[src/rtl/mtm_alu_pkg.sv]
// Shared definitions for the MTM ALU result serializer: CTL error codes,
// packet type bit values, FSM state encoding and CTL classification.
package mtm_alu_pkg;

  localparam logic [7:0] ERR_OP   = 8'h93;
  localparam logic [7:0] ERR_DATA = 8'hC9;
  localparam logic [7:0] ERR_CRC  = 8'hA5;

  localparam logic PKT_DATA = 1'b0;
  localparam logic PKT_CTL  = 1'b1;

  typedef enum logic [2:0] {
    IDLE,
    START,
    TYPE,
    PAYLOAD,
    STOP
  } state_t;

  typedef enum logic [1:0] {
    CLS_DATA,
    CLS_ERROR,
    CLS_DROP
  } ctl_class_t;

  // A clear MSB marks a normal data result; a set MSB is only legal for the
  // three known error codes, anything else is discarded.
  function automatic ctl_class_t classify_ctl(input logic [7:0] ctl);
    ctl_class_t cls;
    if (!ctl[7]) begin
      cls = CLS_DATA;
    end else if (ctl == ERR_OP || ctl == ERR_DATA || ctl == ERR_CRC) begin
      cls = CLS_ERROR;
    end else begin
      cls = CLS_DROP;
    end
    return cls;
  endfunction

endpackage

[src/rtl/mtm_alu_bit_timer.sv]
// Baud divider: while run is high, bit_tick fires on the last of every
// CLK_PER_BIT cycles. The count is held at zero when idle so every frame
// starts with a full-length first bit.
module mtm_alu_bit_timer #(
  parameter int CLK_PER_BIT = 1
) (
  input  logic clk,
  input  logic rst,
  input  logic run,
  output logic bit_tick
);

  localparam int CW = (CLK_PER_BIT > 1) ? $clog2(CLK_PER_BIT) : 1;
  localparam logic [CW-1:0] LAST = CW'(CLK_PER_BIT - 1);

  logic [CW-1:0] baud_cnt;

  // Count 0..CLK_PER_BIT-1 while running, wrapping on the tick.
  always_ff @(posedge clk) begin
    if (rst || !run) begin
      baud_cnt <= '0;
    end else if (baud_cnt == LAST) begin
      baud_cnt <= '0;
    end else begin
      baud_cnt <= baud_cnt + CW'(1);
    end
  end

  assign bit_tick = run && (baud_cnt == LAST);

endmodule

[src/rtl/mtm_alu_frame_serializer.sv]
// Serializes an ALU result word plus its CTL byte into UART-style packets
// (start, type, 8 payload bits MSB first, stop bits) on a registered line.
module mtm_alu_frame_serializer
  import mtm_alu_pkg::*;
#(
  parameter int DATA_BYTES  = 4,
  parameter int STOP_BITS   = 1,
  parameter int CLK_PER_BIT = 1
) (
  input  logic                    clk,
  input  logic                    rst,
  input  logic                    in_valid,
  output logic                    in_ready,
  input  logic [8*DATA_BYTES-1:0] C,
  input  logic [7:0]              CTL_out,
  output logic                    sout,
  output logic                    busy,
  output logic                    tx_done,
  output logic                    drop
);

  localparam int SRW = 8 * (DATA_BYTES + 1);
  localparam int PW  = $clog2(DATA_BYTES + 2);
  localparam int SW  = (STOP_BITS > 1) ? $clog2(STOP_BITS) : 1;
  localparam logic [SW-1:0] LAST_STOP = SW'(STOP_BITS - 1);
  localparam logic [PW-1:0] DATA_PKTS = PW'(DATA_BYTES + 1);

  state_t          state, state_n;
  logic [2:0]      bit_cnt, bit_cnt_n;
  logic [SW-1:0]   stop_cnt, stop_cnt_n;
  logic [PW-1:0]   pkt_cnt, pkt_cnt_n;
  logic [PW-1:0]   pkt_total, pkt_total_n;
  logic [SRW-1:0]  sreg, sreg_n;
  logic            sout_n;
  logic            drop_n;
  logic            armed;
  logic            bit_tick;
  logic            accept;
  logic            frame_end;
  ctl_class_t      ctl_class;

  mtm_alu_bit_timer #(
    .CLK_PER_BIT(CLK_PER_BIT)
  ) u_bit_timer (
    .clk      (clk),
    .rst      (rst),
    .run      (busy),
    .bit_tick (bit_tick)
  );

  assign busy      = (state != IDLE);
  assign frame_end = (state == STOP) && bit_tick && (stop_cnt == LAST_STOP) &&
                     (pkt_cnt == pkt_total - PW'(1));
  // Ready also during the final stop-bit cycle so a held in_valid chains
  // the next response with no idle bit in between.
  assign in_ready  = (armed && state == IDLE) || frame_end;
  assign tx_done   = frame_end;
  assign accept    = in_valid && in_ready;
  assign ctl_class = classify_ctl(CTL_out);

  // Next-state, counter, shift-register and next-line-level decode.
  always_comb begin
    state_n     = state;
    bit_cnt_n   = bit_cnt;
    stop_cnt_n  = stop_cnt;
    pkt_cnt_n   = pkt_cnt;
    pkt_total_n = pkt_total;
    sreg_n      = sreg;
    drop_n      = 1'b0;
    sout_n      = 1'b1;

    unique case (state)
      IDLE: ;
      START: begin
        if (bit_tick) state_n = TYPE;
      end
      TYPE: begin
        if (bit_tick) begin
          state_n   = PAYLOAD;
          bit_cnt_n = 3'd7;
        end
      end
      PAYLOAD: begin
        if (bit_tick) begin
          sreg_n = {sreg[SRW-2:0], 1'b0};
          if (bit_cnt == 3'd0) begin
            state_n    = STOP;
            stop_cnt_n = '0;
          end else begin
            bit_cnt_n = bit_cnt - 3'd1;
          end
        end
      end
      STOP: begin
        if (bit_tick) begin
          if (stop_cnt == LAST_STOP) begin
            if (pkt_cnt == pkt_total - PW'(1)) begin
              state_n   = IDLE;
              pkt_cnt_n = '0;
            end else begin
              state_n   = START;
              pkt_cnt_n = pkt_cnt + PW'(1);
            end
          end else begin
            stop_cnt_n = stop_cnt + SW'(1);
          end
        end
      end
      default: state_n = IDLE;
    endcase

    if (accept) begin
      pkt_cnt_n = '0;
      unique case (ctl_class)
        CLS_DATA: begin
          state_n     = START;
          pkt_total_n = DATA_PKTS;
          sreg_n      = {C, CTL_out};
        end
        CLS_ERROR: begin
          state_n     = START;
          pkt_total_n = PW'(1);
          sreg_n      = {CTL_out, {(8*DATA_BYTES){1'b0}}};
        end
        default: begin
          state_n = IDLE;
          drop_n  = 1'b1;
        end
      endcase
    end

    unique case (state_n)
      START:   sout_n = 1'b0;
      TYPE:    sout_n = (pkt_cnt_n == pkt_total_n - PW'(1)) ? PKT_CTL : PKT_DATA;
      PAYLOAD: sout_n = sreg_n[SRW-1];
      default: sout_n = 1'b1;
    endcase
  end

  // State, counters and the registered serial line; reset aborts any frame.
  always_ff @(posedge clk) begin
    if (rst) begin
      state     <= IDLE;
      bit_cnt   <= '0;
      stop_cnt  <= '0;
      pkt_cnt   <= '0;
      pkt_total <= '0;
      sreg      <= '0;
      sout      <= 1'b1;
      drop      <= 1'b0;
      armed     <= 1'b0;
    end else begin
      state     <= state_n;
      bit_cnt   <= bit_cnt_n;
      stop_cnt  <= stop_cnt_n;
      pkt_cnt   <= pkt_cnt_n;
      pkt_total <= pkt_total_n;
      sreg      <= sreg_n;
      sout      <= sout_n;
      drop      <= drop_n;
      armed     <= 1'b1;
    end
  end

endmodule
[config.mk]
export PLATFORM = asap7
export DESIGN_NAME = mtm_alu_frame_serializer
export DESIGN_NICKNAME = d
export VERILOG_FILES = /design/src/rtl/mtm_alu_pkg.sv /design/src/rtl/mtm_alu_bit_timer.sv /design/src/rtl/mtm_alu_frame_serializer.sv
export SDC_FILE = /design/constraint.sdc
export NUM_CORES = 1
export LEC_CHECK = 0
export ABC_CLOCK_PERIOD_IN_PS = 670
export BUFFER_PORTS_ARGS = -buffer_cell BUFx2_ASAP7_75t_R
export CORE_AREA = 0.8 0.8 11.9 14.9
export CORNER = BC
export CTS_CLUSTER_DIAMETER = 25
export DETAILED_ROUTE_END_ITERATION = 16
export DIE_AREA = 0 0 12.7 15.7
export PLACE_DENSITY = 0.52
export SLEW_MARGIN = 20
export SYNTH_ARGS = -nofsm -noshare
export SYNTH_HDL_FRONTEND = slang
export SYNTH_HIERARCHICAL = 1
export SYNTH_MINIMUM_KEEP_SIZE = 0
export SYNTH_SLANG_ARGS = --single-unit
[constraint.sdc]
# times in ps, capacitances in fF
create_clock -name clk -period 670 [get_ports clk]
set_input_delay 67 -clock clk [delete_from_list [all_inputs] [get_ports clk]]
set_output_delay 67 -clock clk [all_outputs]
set_load 2 [all_outputs]
==> results of run 1 <==
==> critical path: cells and delay by family, from the launching register on <==
kind / cells / cell delay [ps]
AND/OR/NAND/NOR: 5 / 105
flip-flops: 1 / 66
buffers and inverters: 1 / 25
AO/OA/AOI/OAI: 1 / 36
==> area by class of cell <==
class	count	share of cell area, %
multi-input combinational	237	50.1
inverter	25	2.20
sequential	56	32.0
tap	104	5.95
timing repair buffer	48	6.89
clock inverter	2	0.886
tie	1	0.0858
clock buffer	6	1.86
==> path summary, 6_finish.rpt <==
kind | cells past startpoint | to | start
max | 7 | in_ready | state[0]
min reg2reg | 1 | bit_cnt[1] | bit_cnt[1]
min | 2 | sreg[25] | C[17]
max reg2reg | 9 | sreg[30] | state[0]
==> cells in the mapped netlist (all sizes together), types with 2 or more instances <==
| master | count | share of area (%) |
|---|---|---|
| OA21 | 15 | 3.4 |
| BUF | 23 | 4.8 |
| AO31 | 6 | 3.1 |
| AND4 | 12 | 2.7 |
| OA211 | 2 | 0.52 |
| XOR2 | 2 | 0.71 |
| DFFHQN | 56 | 36 |
| INV | 25 | 2.5 |
| AO32 | 37 | 11 |
| XNOR2 | 3 | 1.1 |
| OR3 | 6 | 1.2 |
| OA31 | 3 | 1.5 |
| AND3 | 19 | 3.9 |
| NOR2 | 10 | 1.9 |
| NAND3 | 2 | 1.3 |
| AO21 | 7 | 1.4 |
| AND2 | 17 | 3.8 |
| OAI21 | 3 | 0.77 |
| NAND2 | 85 | 16 |
==> layer usage <==
| metal | vias to the layer above | wire length (um) | GRT usage, % |
|---|---|---|---|
| M1 | 1260 | - | - |
| M2 | 1716 | 345 | 11.7 |
| M3 | 133 | 468 | 11.8 |
| M4 | 46 | 43 | 1.27 |
| M5 | 0 | 40 | 2.07 |
| M6 | 0 | 0 | 0 |
| M7 | - | 0 | 0 |
==> metrics by stage <==
stage	hold WS [ps]	area [sq um]	setup WS, ps	instances
2_1_floorplan	42.9	45.2	378	342
3_3_place_gp	44.4	49.6	340	471
3_5_place_dp	45.5	49.6	336	471
4_1_cts	30.9	51.0	321	479
5_1_grt	29.2	51.0	312	479
6_report	31.3	51.0	321	479
==> sequential cells by signal, indices dropped and copies added (netlist names) <==
name and cells:
sreg 40, bit_cnt 3, pkt_cnt 3, pkt_total 3
state 3, armed 1, drop 1, sout 1
u_bit_timer/baud_cnt 1
==> power by group <==
part	switching (mW)	total [mW]	leakage [nW]	internal [mW]
registers	0.00375	0.135	9.14	0.131
logic	0.0153	0.0316	22.3	0.0163
clock network	0.0475	0.0887	1.03	0.0412
==> logic make-up after synthesis <==
logic type / after synthesis / share of synthesized area [%]
other: 1 / 0.0967
and+or+nand+nor: 155 / 32.3
DFF: 56 / 36.1
AOI/OAI and AO/OA: 77 / 22.4
xor gates and xnor gates: 5 / 1.77
buffers and inverters: 48 / 7.32
==> metrics.cfg, run 1 <==
[cts]
hold_buffers=0
clockBufferDepth=2
postCtsSetupBuffers=0
cts_tree=done
clk_latency_ps=47
cts_root_buffer=BUFx4
cts_max_level=2
clk_pin_slew_ps=28
clock-sinks=56
cts_buffers=5
cts_resized=0

[synth]
synth_cell_types=34
syn_area_sq_um=45.2
yosysWarnings=33
synth_cells=342
avgSynthCellArea_sq_um=0.132
ys_ff_latch=56
ys.flop_type=DFFHQNx1
yosysSeqAreaShare_pct=36.1
synth_nets=385
async_reset_ff_share_pct=0

[setup_path]
cp-end-kind=output port
crit_top_cell=AND2x4
worstPathRequired_ps=603
slowest_stage=DFFHQNx1
crit_arrival_ps=282
path_cells=NAND3x2 > AND2x4 > AND2x4 > AND3x4 > AND2x4 > AO21x1 > BUFx2
path_class=flip-flop to output port
rrSetupSlack_ps=332
startpoint_type=flip-flop
critical_path.max_fanout=9
crit_path_max_incr_delay_ps=66

[pwr]
ir_drop_mv=1.37
power_density_nw_per_um2=5000
p_leak_nw=32.5
total_power_mw=0.255

[sta]
setup_viol=0
rsz0062_at_grt=false
final_hold_viol_count=0
slew_violations=0
relSlewSlack_pct=46.1
max_freq_ghz=2.87
fin_crit_sh_pct=52.1
tightest_slew_ps=173
skew_ps=4.26
layout_min_cycle_time_ps=349
tns_ps=0

[cells_and_area]
n_fill_cell=782
final_common_cell=NAND2x1
seqCellArea_sq_um=16.3
multi_input_area_sq_um=25.5
layout-drive-gt1-share_pct=37.9
final_cell_mix=NAND2x1 (85), DFFHQNx1 (56), BUFx2 (47)
syn_to_final_growth_pct=12.7
final_nets=417
antenna_cells=0
post-route-util_pct=32.8

[grt]
grt_pass1_wl_um=1440
grt_pass1_vias=3011
track_usage_pct=5.54
grt_max_degree=41
grt-ovfl-total=0

[detailed_routing]
route.detailed.wl_per_inst_um=1.87
vias=3155
route.detailed.drc=0
routed_wl_um=897
drt_iter0_drc=80
via_per_inst=6.59
drtPass1Iterations=4
antenna_left=0

[floorplanning]
die-area_sq_um=199
core_sq_um=155
die_height_um=15.7
die-width_um=12.7
start_util_pct=29.1
ios=48
fp-row-count=52

[job]
drv_cap=0

[placement]
gp_congestion=0.567
numPortBuffers=47
post-dp-hpwl_um=642

[outcome]
outcome=finished clean

[hold_path]
hold_path.class=primary input to flip-flop

No activity file was read; power rests on OpenSTA's default activity.
==> run 2: changes to the inputs <==
- ABC_CLOCK_PERIOD_IN_PS: 670 -> 330
- clock period: 670 -> 330 ps (I/O delays scaled with it)
==> run 2 against run 1 <==
Net effect:
- routed wire length is 3.3% higher
- non-clock buffer count is 29 higher
- worst setup slack worse by 300 ps
- largest cell class unchanged
- cell count is 6.1% higher
- largest power group unchanged
- die area stayed put
- critical path type is now flip-flop to flip-flop
- sequential share of layout area is 1.4 points lower
- utilization is 1.5 points higher
- critical path depth is 2 higher
- power is 120% higher
- critical endpoint is now sreg[25]
- clock-buffer cell count is 1 higher
- highest routed layer unchanged
==> metrics.cfg, run 2 (synthesized netlist as in run 1, its figures left out) <==
[outcome]
outcome=finished clean

[grt]
grt_max_degree=41  ; unchanged
grt_pass1_vias=3212  ; +6.7%
track_usage_pct=5.72  ; +0.18 points
grt_pass1_wl_um=1480  ; +3.1%
grt-ovfl-total=0  ; unchanged

[sta]
final_hold_viol_count=0  ; unchanged
fin_ws_ps=22.9  ; -298 ps
tightest_slew_ps=113  ; -59.5 ps
rsz0062_at_grt=false
setup_viol=0  ; unchanged
tns_ps=0  ; unchanged
relSlewSlack_pct=64.7  ; +19 points
skew_ps=3.64  ; -0.624 ps
slew_violations=0  ; unchanged
fin_crit_sh_pct=93.1
max_freq_ghz=3.26
layout_min_cycle_time_ps=307
hold_ws_ps=3.76  ; -27.5 ps

[placement]
numPortBuffers=47  ; unchanged
dp_cells=476  ; +1.1%
placed_cell_area_sq_um=50.1  ; +1.1%
gp_congestion=0.554  ; -2.3%
pre_cts_ws_ps=27.6  ; -308 ps
post-dp-hpwl_um=654  ; +1.8%

[cells_and_area]
layoutNonFillerInstCount=508  ; +6.1%
fin_area_sq_um=53.4  ; +4.7%
final_cell_mix=NAND2x1 (85), BUFx2 (71), DFFHQNx1 (56)
final_common_cell=NAND2x1
layout-drive-gt1-share_pct=42.3  ; +4.5 points
largest_register=sreg
largest_reg_flops=40  ; unchanged
post-route-util_pct=34.3  ; +1.5 points
final_nets=446  ; +7.0%
antenna_cells=0  ; unchanged
syn_to_final_growth_pct=18.0

[setup_path]
crit_arrival_ps=345  ; +63 ps
cp-end-kind=flip-flop
startpoint_type=flip-flop
critical_path.max_fanout=31  ; +22
worstPathRequired_ps=367  ; -236 ps
path_class=flip-flop to flip-flop

[cts]
postCtsSetupBuffers=0  ; unchanged
cts_resized=0  ; unchanged
clockBufferDepth=2  ; unchanged
cts_root_buffer=BUFx4
clk_pin_slew_ps=24  ; -3 ps
clock-sinks=56  ; unchanged
hold_buffers=21  ; +21
cts_tree=done
cts_max_level=2  ; unchanged
clk_latency_ps=46  ; -2 ps
cts_buffers=5  ; unchanged

[floorplanning]
core_sq_um=155  ; unchanged
start_util_pct=29.1  ; unchanged
ios=48  ; unchanged
fp-row-count=52  ; unchanged
die-area_sq_um=199  ; unchanged
die_height_um=15.7  ; unchanged
die-width_um=12.7  ; unchanged

[detailed_routing]
vias=3311  ; +4.9%
antenna_left=0  ; unchanged
route.detailed.drc=0  ; unchanged
route.detailed.wl_per_inst_um=1.82  ; -2.6%
via_per_inst=6.52  ; -1.0%
drtPass1Iterations=3  ; -1
routed_wl_um=927  ; +3.3%
drt_iter0_drc=61  ; -24%

[pwr]
total_power_mw=0.556  ; +120%
power_density_nw_per_um2=10400  ; +110%
p_leak_nw=34.8  ; +6.9%
ir_drop_mv=4.58  ; +230%

[hold_path]
hold_path.class=primary input to flip-flop

[job]
drv_cap=0  ; unchanged

-- run 2: cell count changes in the layout (fill, tap and decap cells not counted), sizes merged --
| cell | delta |
|---|---|
| BUF | +30 |
| CKINVDC | -1 |
-- run 2: worst paths after layout --
check	start	depth (start not counted)	slack, ps	endpoint
worst max-delay path	state[2]	9	23	sreg[25]
worst min-delay path	rst	2	4	sreg[32]
worst max register to register	state[2]	9	23	sreg[25]
worst min register to register	bit_cnt[1]	1	46	bit_cnt[1]
-- run 2: critical path, stage by stage, from the launching register on --
cell,delay [ps]
DFFHQNx1,62
NAND3x2,15
AND2x4,22
AND2x4,16
AND3x4,21
AND2x4,15
AO21x1,34
NAND3x2,21
AND2x2,44
AO32x2,35
-- run 2: power by group --
| group | internal, mW | leakage (nW) | total [mW] | switching [mW] |
|---|---|---|---|---|
| combinational | 0.0387 | 24.2 | 0.0725 | 0.0338 |
| sequential | 0.266 | 9.14 | 0.273 | 0.00695 |
| clock | 0.120 | 1.38 | 0.211 | 0.0909 |
| total | 0.424 | 34.8 | 0.556 | 0.132 |
-- run 2: per-layer routing --
layer / part of all wire [%] / vias up / wire length, um / global-route usage, %
M1: - / 1317 / - / -
M2: 38 / 1788 / 353 / 11.9
M3: 53 / 168 / 494 / 12.6
M4: 5.0 / 38 / 46 / 1.13
M5: 3.6 / 0 / 33 / 1.87
M6: 0 / 0 / 0 / 0
M7: 0 / - / 0 / 0
-- run 2: cell type report --
| cell class | count | area [sq um] |
|---|---|---|
| clock buffers | 7 | 1.39 |
| clock inverters | 1 | 0.102 |
| fillers | 787 | 102 |
| inverters | 25 | 1.12 |
| multi-input cells | 237 | 25.5 |
| flip-flops and latches | 56 | 16.3 |
| well taps | 104 | 3.03 |
| tie cells | 1 | 0.0437 |
| repair buffers | 77 | 5.82 |
==> run 3: changes to the inputs <==
- ABC_CLOCK_PERIOD_IN_PS: 330 -> 280
- PLACE_DENSITY: 0.52 -> 0.5
- clock period: 330 -> 280 ps (I/O delays scaled with it)
==> run 3 against run 2 <==
Net effect:
- critical path depth fell by 1
- clock power is 19% lower
- sequential share of layout area fell by 0.49 points
- register-to-register slack worse by 9.5 ps
- worst setup slack worse by 10 ps
- first-iteration DRC count down 41%
- largest power group unchanged
- highest routed layer unchanged
==> metrics.cfg, run 3 (synthesized netlist as in run 1, its figures left out) <==
[outcome]
outcome=finished clean

[setup_path]
startpoint_type=flip-flop
crit_path_max_incr_delay_ps=48  ; -13 ps
r2r-start=state[0]
rrSetupSlack_ps=13  ; -10 ps
path_cells=NAND3x2 > AND2x4 > AND2x4 > AND3x4 > AND2x4 > AO21x2 > BUFx6f > BUFx2
path_delay_family=simple AND/OR/NAND/NOR gates
cp-startpoint=state[1]
worst-path-stages=8  ; -1
endpoint=in_ready
path_class=flip-flop to output port
worst-path-buf-inv=2  ; +2
critical_path.max_fanout=6  ; -81%
worstPathRequired_ps=252  ; -115 ps
crit_top_cell=AND2x4
cp-end-kind=output port
r2r-end=sreg[25]
slowest_stage=DFFHQNx1
rr_worst_depth=9  ; unchanged
crit_arrival_ps=239  ; -105 ps

[hold_path]
hold_path.class=primary input to flip-flop
worstHoldStart=CTL_out[5]

[floorplanning]
ios=48  ; unchanged
core_sq_um=155  ; unchanged
die-area_sq_um=199  ; unchanged
start_util_pct=29.1  ; unchanged
die-width_um=12.7  ; unchanged
fp-row-count=52  ; unchanged
die_height_um=15.7  ; unchanged

[placement]
post-dp-hpwl_um=649  ; -0.75%
numPortBuffers=47  ; unchanged
dp_cells=480  ; +0.84%
pre_cts_ws_ps=1.83  ; -25.8 ps
placed_cell_area_sq_um=50.6  ; +0.84%
gp_congestion=0.523  ; -5.5%

[detailed_routing]
via_per_inst=6.20  ; -4.8%
route.detailed.drc=0  ; unchanged
route.detailed.wl_per_inst_um=1.70  ; -6.8%
routed_wl_um=884  ; -4.6%
antenna_left=0  ; unchanged
drtPass1Iterations=2  ; -1
vias=3225  ; -2.6%
drt_iter0_drc=36  ; -41%

[grt]
track_usage_pct=5.51  ; -0.21 points
grt_pass1_vias=3214  ; +0.062%
grt-ovfl-total=0  ; unchanged
grt_max_degree=39  ; -4.9%
grt_pass1_wl_um=1450  ; -2.5%

[sta]
slew_violations=0  ; unchanged
layout_min_cycle_time_ps=267
hold_ws_ps=1.37  ; -2.39 ps
skew_ps=4.27  ; +0.634 ps
max_freq_ghz=3.74
tightest_slew_ps=90.9  ; -22.2 ps
setup_viol=0  ; unchanged
final_hold_viol_count=0  ; unchanged
fin_ws_ps=12.7  ; -10.2 ps
rsz0062_at_grt=false
fin_crit_sh_pct=95.5
relSlewSlack_pct=71.6  ; +6.9 points

[cells_and_area]
final_common_cell=NAND2x1
layout-drive-gt1-share_pct=44.5  ; +2.1 points
layoutNonFillerInstCount=520  ; +2.4%
syn_to_final_growth_pct=20.1
fin_area_sq_um=54.3  ; +1.7%
final_cell_mix=NAND2x1 (85), BUFx2 (77), DFFHQNx1 (55)
final_nets=458  ; +2.7%
antenna_cells=0  ; unchanged
largest_register=sreg
post-route-util_pct=34.9  ; +0.59 points
largest_reg_flops=40  ; unchanged

[pwr]
ir_drop_mv=3.71  ; -19%
power_density_nw_per_um2=10700  ; +2.6%
p_leak_nw=35.1  ; +1.1%

[cts]
clockBufferDepth=2  ; unchanged
clk_pin_slew_ps=25  ; about the same
cts_tree=done
cts_root_buffer=BUFx4
cts_max_level=2  ; unchanged
cts_buffers=5  ; unchanged
clock-sinks=56  ; unchanged
clk_latency_ps=47  ; +2 ps

[job]
drv_cap=0  ; unchanged

==> run 3: changes by cell type in the layout (fill, tap and decap cells not counted) <==
| cell | change |
|---|---|
| AO21x1 | -1 |
| AO21x2 | +1 |
| BUFx2 | +6 |
| BUFx24 | -2 |
| BUFx3 | +4 |
| BUFx6f | +2 |
| CKINVDCx5p33 | +1 |
| CKINVDCx6p67 | +1 |
| DFFHQNx1 | -1 |
| DFFHQNx2 | +1 |
| INVx5 | -1 |
| INVx6 | +1 |
==> run 3: layout make-up <==
type,instances,area (sq um)
tap,104,3.03
clock inverter,3,0.787
inverter,25,1.12
timing repair buffer,89,6.90
multi-input combinational,237,25.6
fill,761,101
tie,1,0.0437
sequential,56,16.3
clock buffer,5,0.510
==> run 3: worst register-to-register path, stage delays in order, from the launching register on <==
cell and delay, ps:
DFFHQNx1 50, NAND3x2 11, AND2x4 18, AND2x4 15
AND3x4 21, AND2x4 15, AO21x2 23, NAND3x2 16
AND2x2 41, AO32x2 49
==> run 3: timing repair <==
action                                  in CTS  in global routing
hold endpoints to repair                    35                  0
gates resized for setup                      1                  2
pin swaps                                    1                  2
endpoints found under the setup margin       1                  1
hold buffers                                30                  0
setup buffers                                1                  1
==> run 3: worst min-delay path by stage <==
stage	end	slack [ps]	cells past startpoint
6_report	sreg[5]	1	2
5_1_grt	sreg[5]	0.09	2
4_1_cts	sreg[5]	0.2	2
3_5_place_dp	sreg[16]	45	2
3_3_place_gp	sreg[17]	45	2
2_1_floorplan	sreg[10]	33	1
==> run 3: stage by stage <==
stage | total power [mW] | TNS, ps
3_5_place_dp | 0.413 | 0
6_report | 0.580 | 0
4_1_cts | 0.586 | 0
5_1_grt | 0.600 | 0
2_1_floorplan | 0.393 | -211
3_3_place_gp | 0.413 | 0
==> run 3: layer usage <==
metal	vias to the layer above	wire length [um]	GRT usage [%]
M3	118	455	11.8
M1	1341	-	-
M5	0	35	1.81
M2	1729	355	11.7
M6	0	0	0
M7	-	0	0
M4	37	39	1.33
==> run 3: where the power goes <==
| group | internal (mW) | leakage [nW] | switching (mW) |
|---|---|---|---|
| Sequential | 0.313 | 9.19 | 0.00816 |
| Clock | 0.0553 | 0.688 | 0.114 |
| Combinational | 0.0493 | 25.3 | 0.0399 |
| Total | 0.418 | 35.1 | 0.162 |
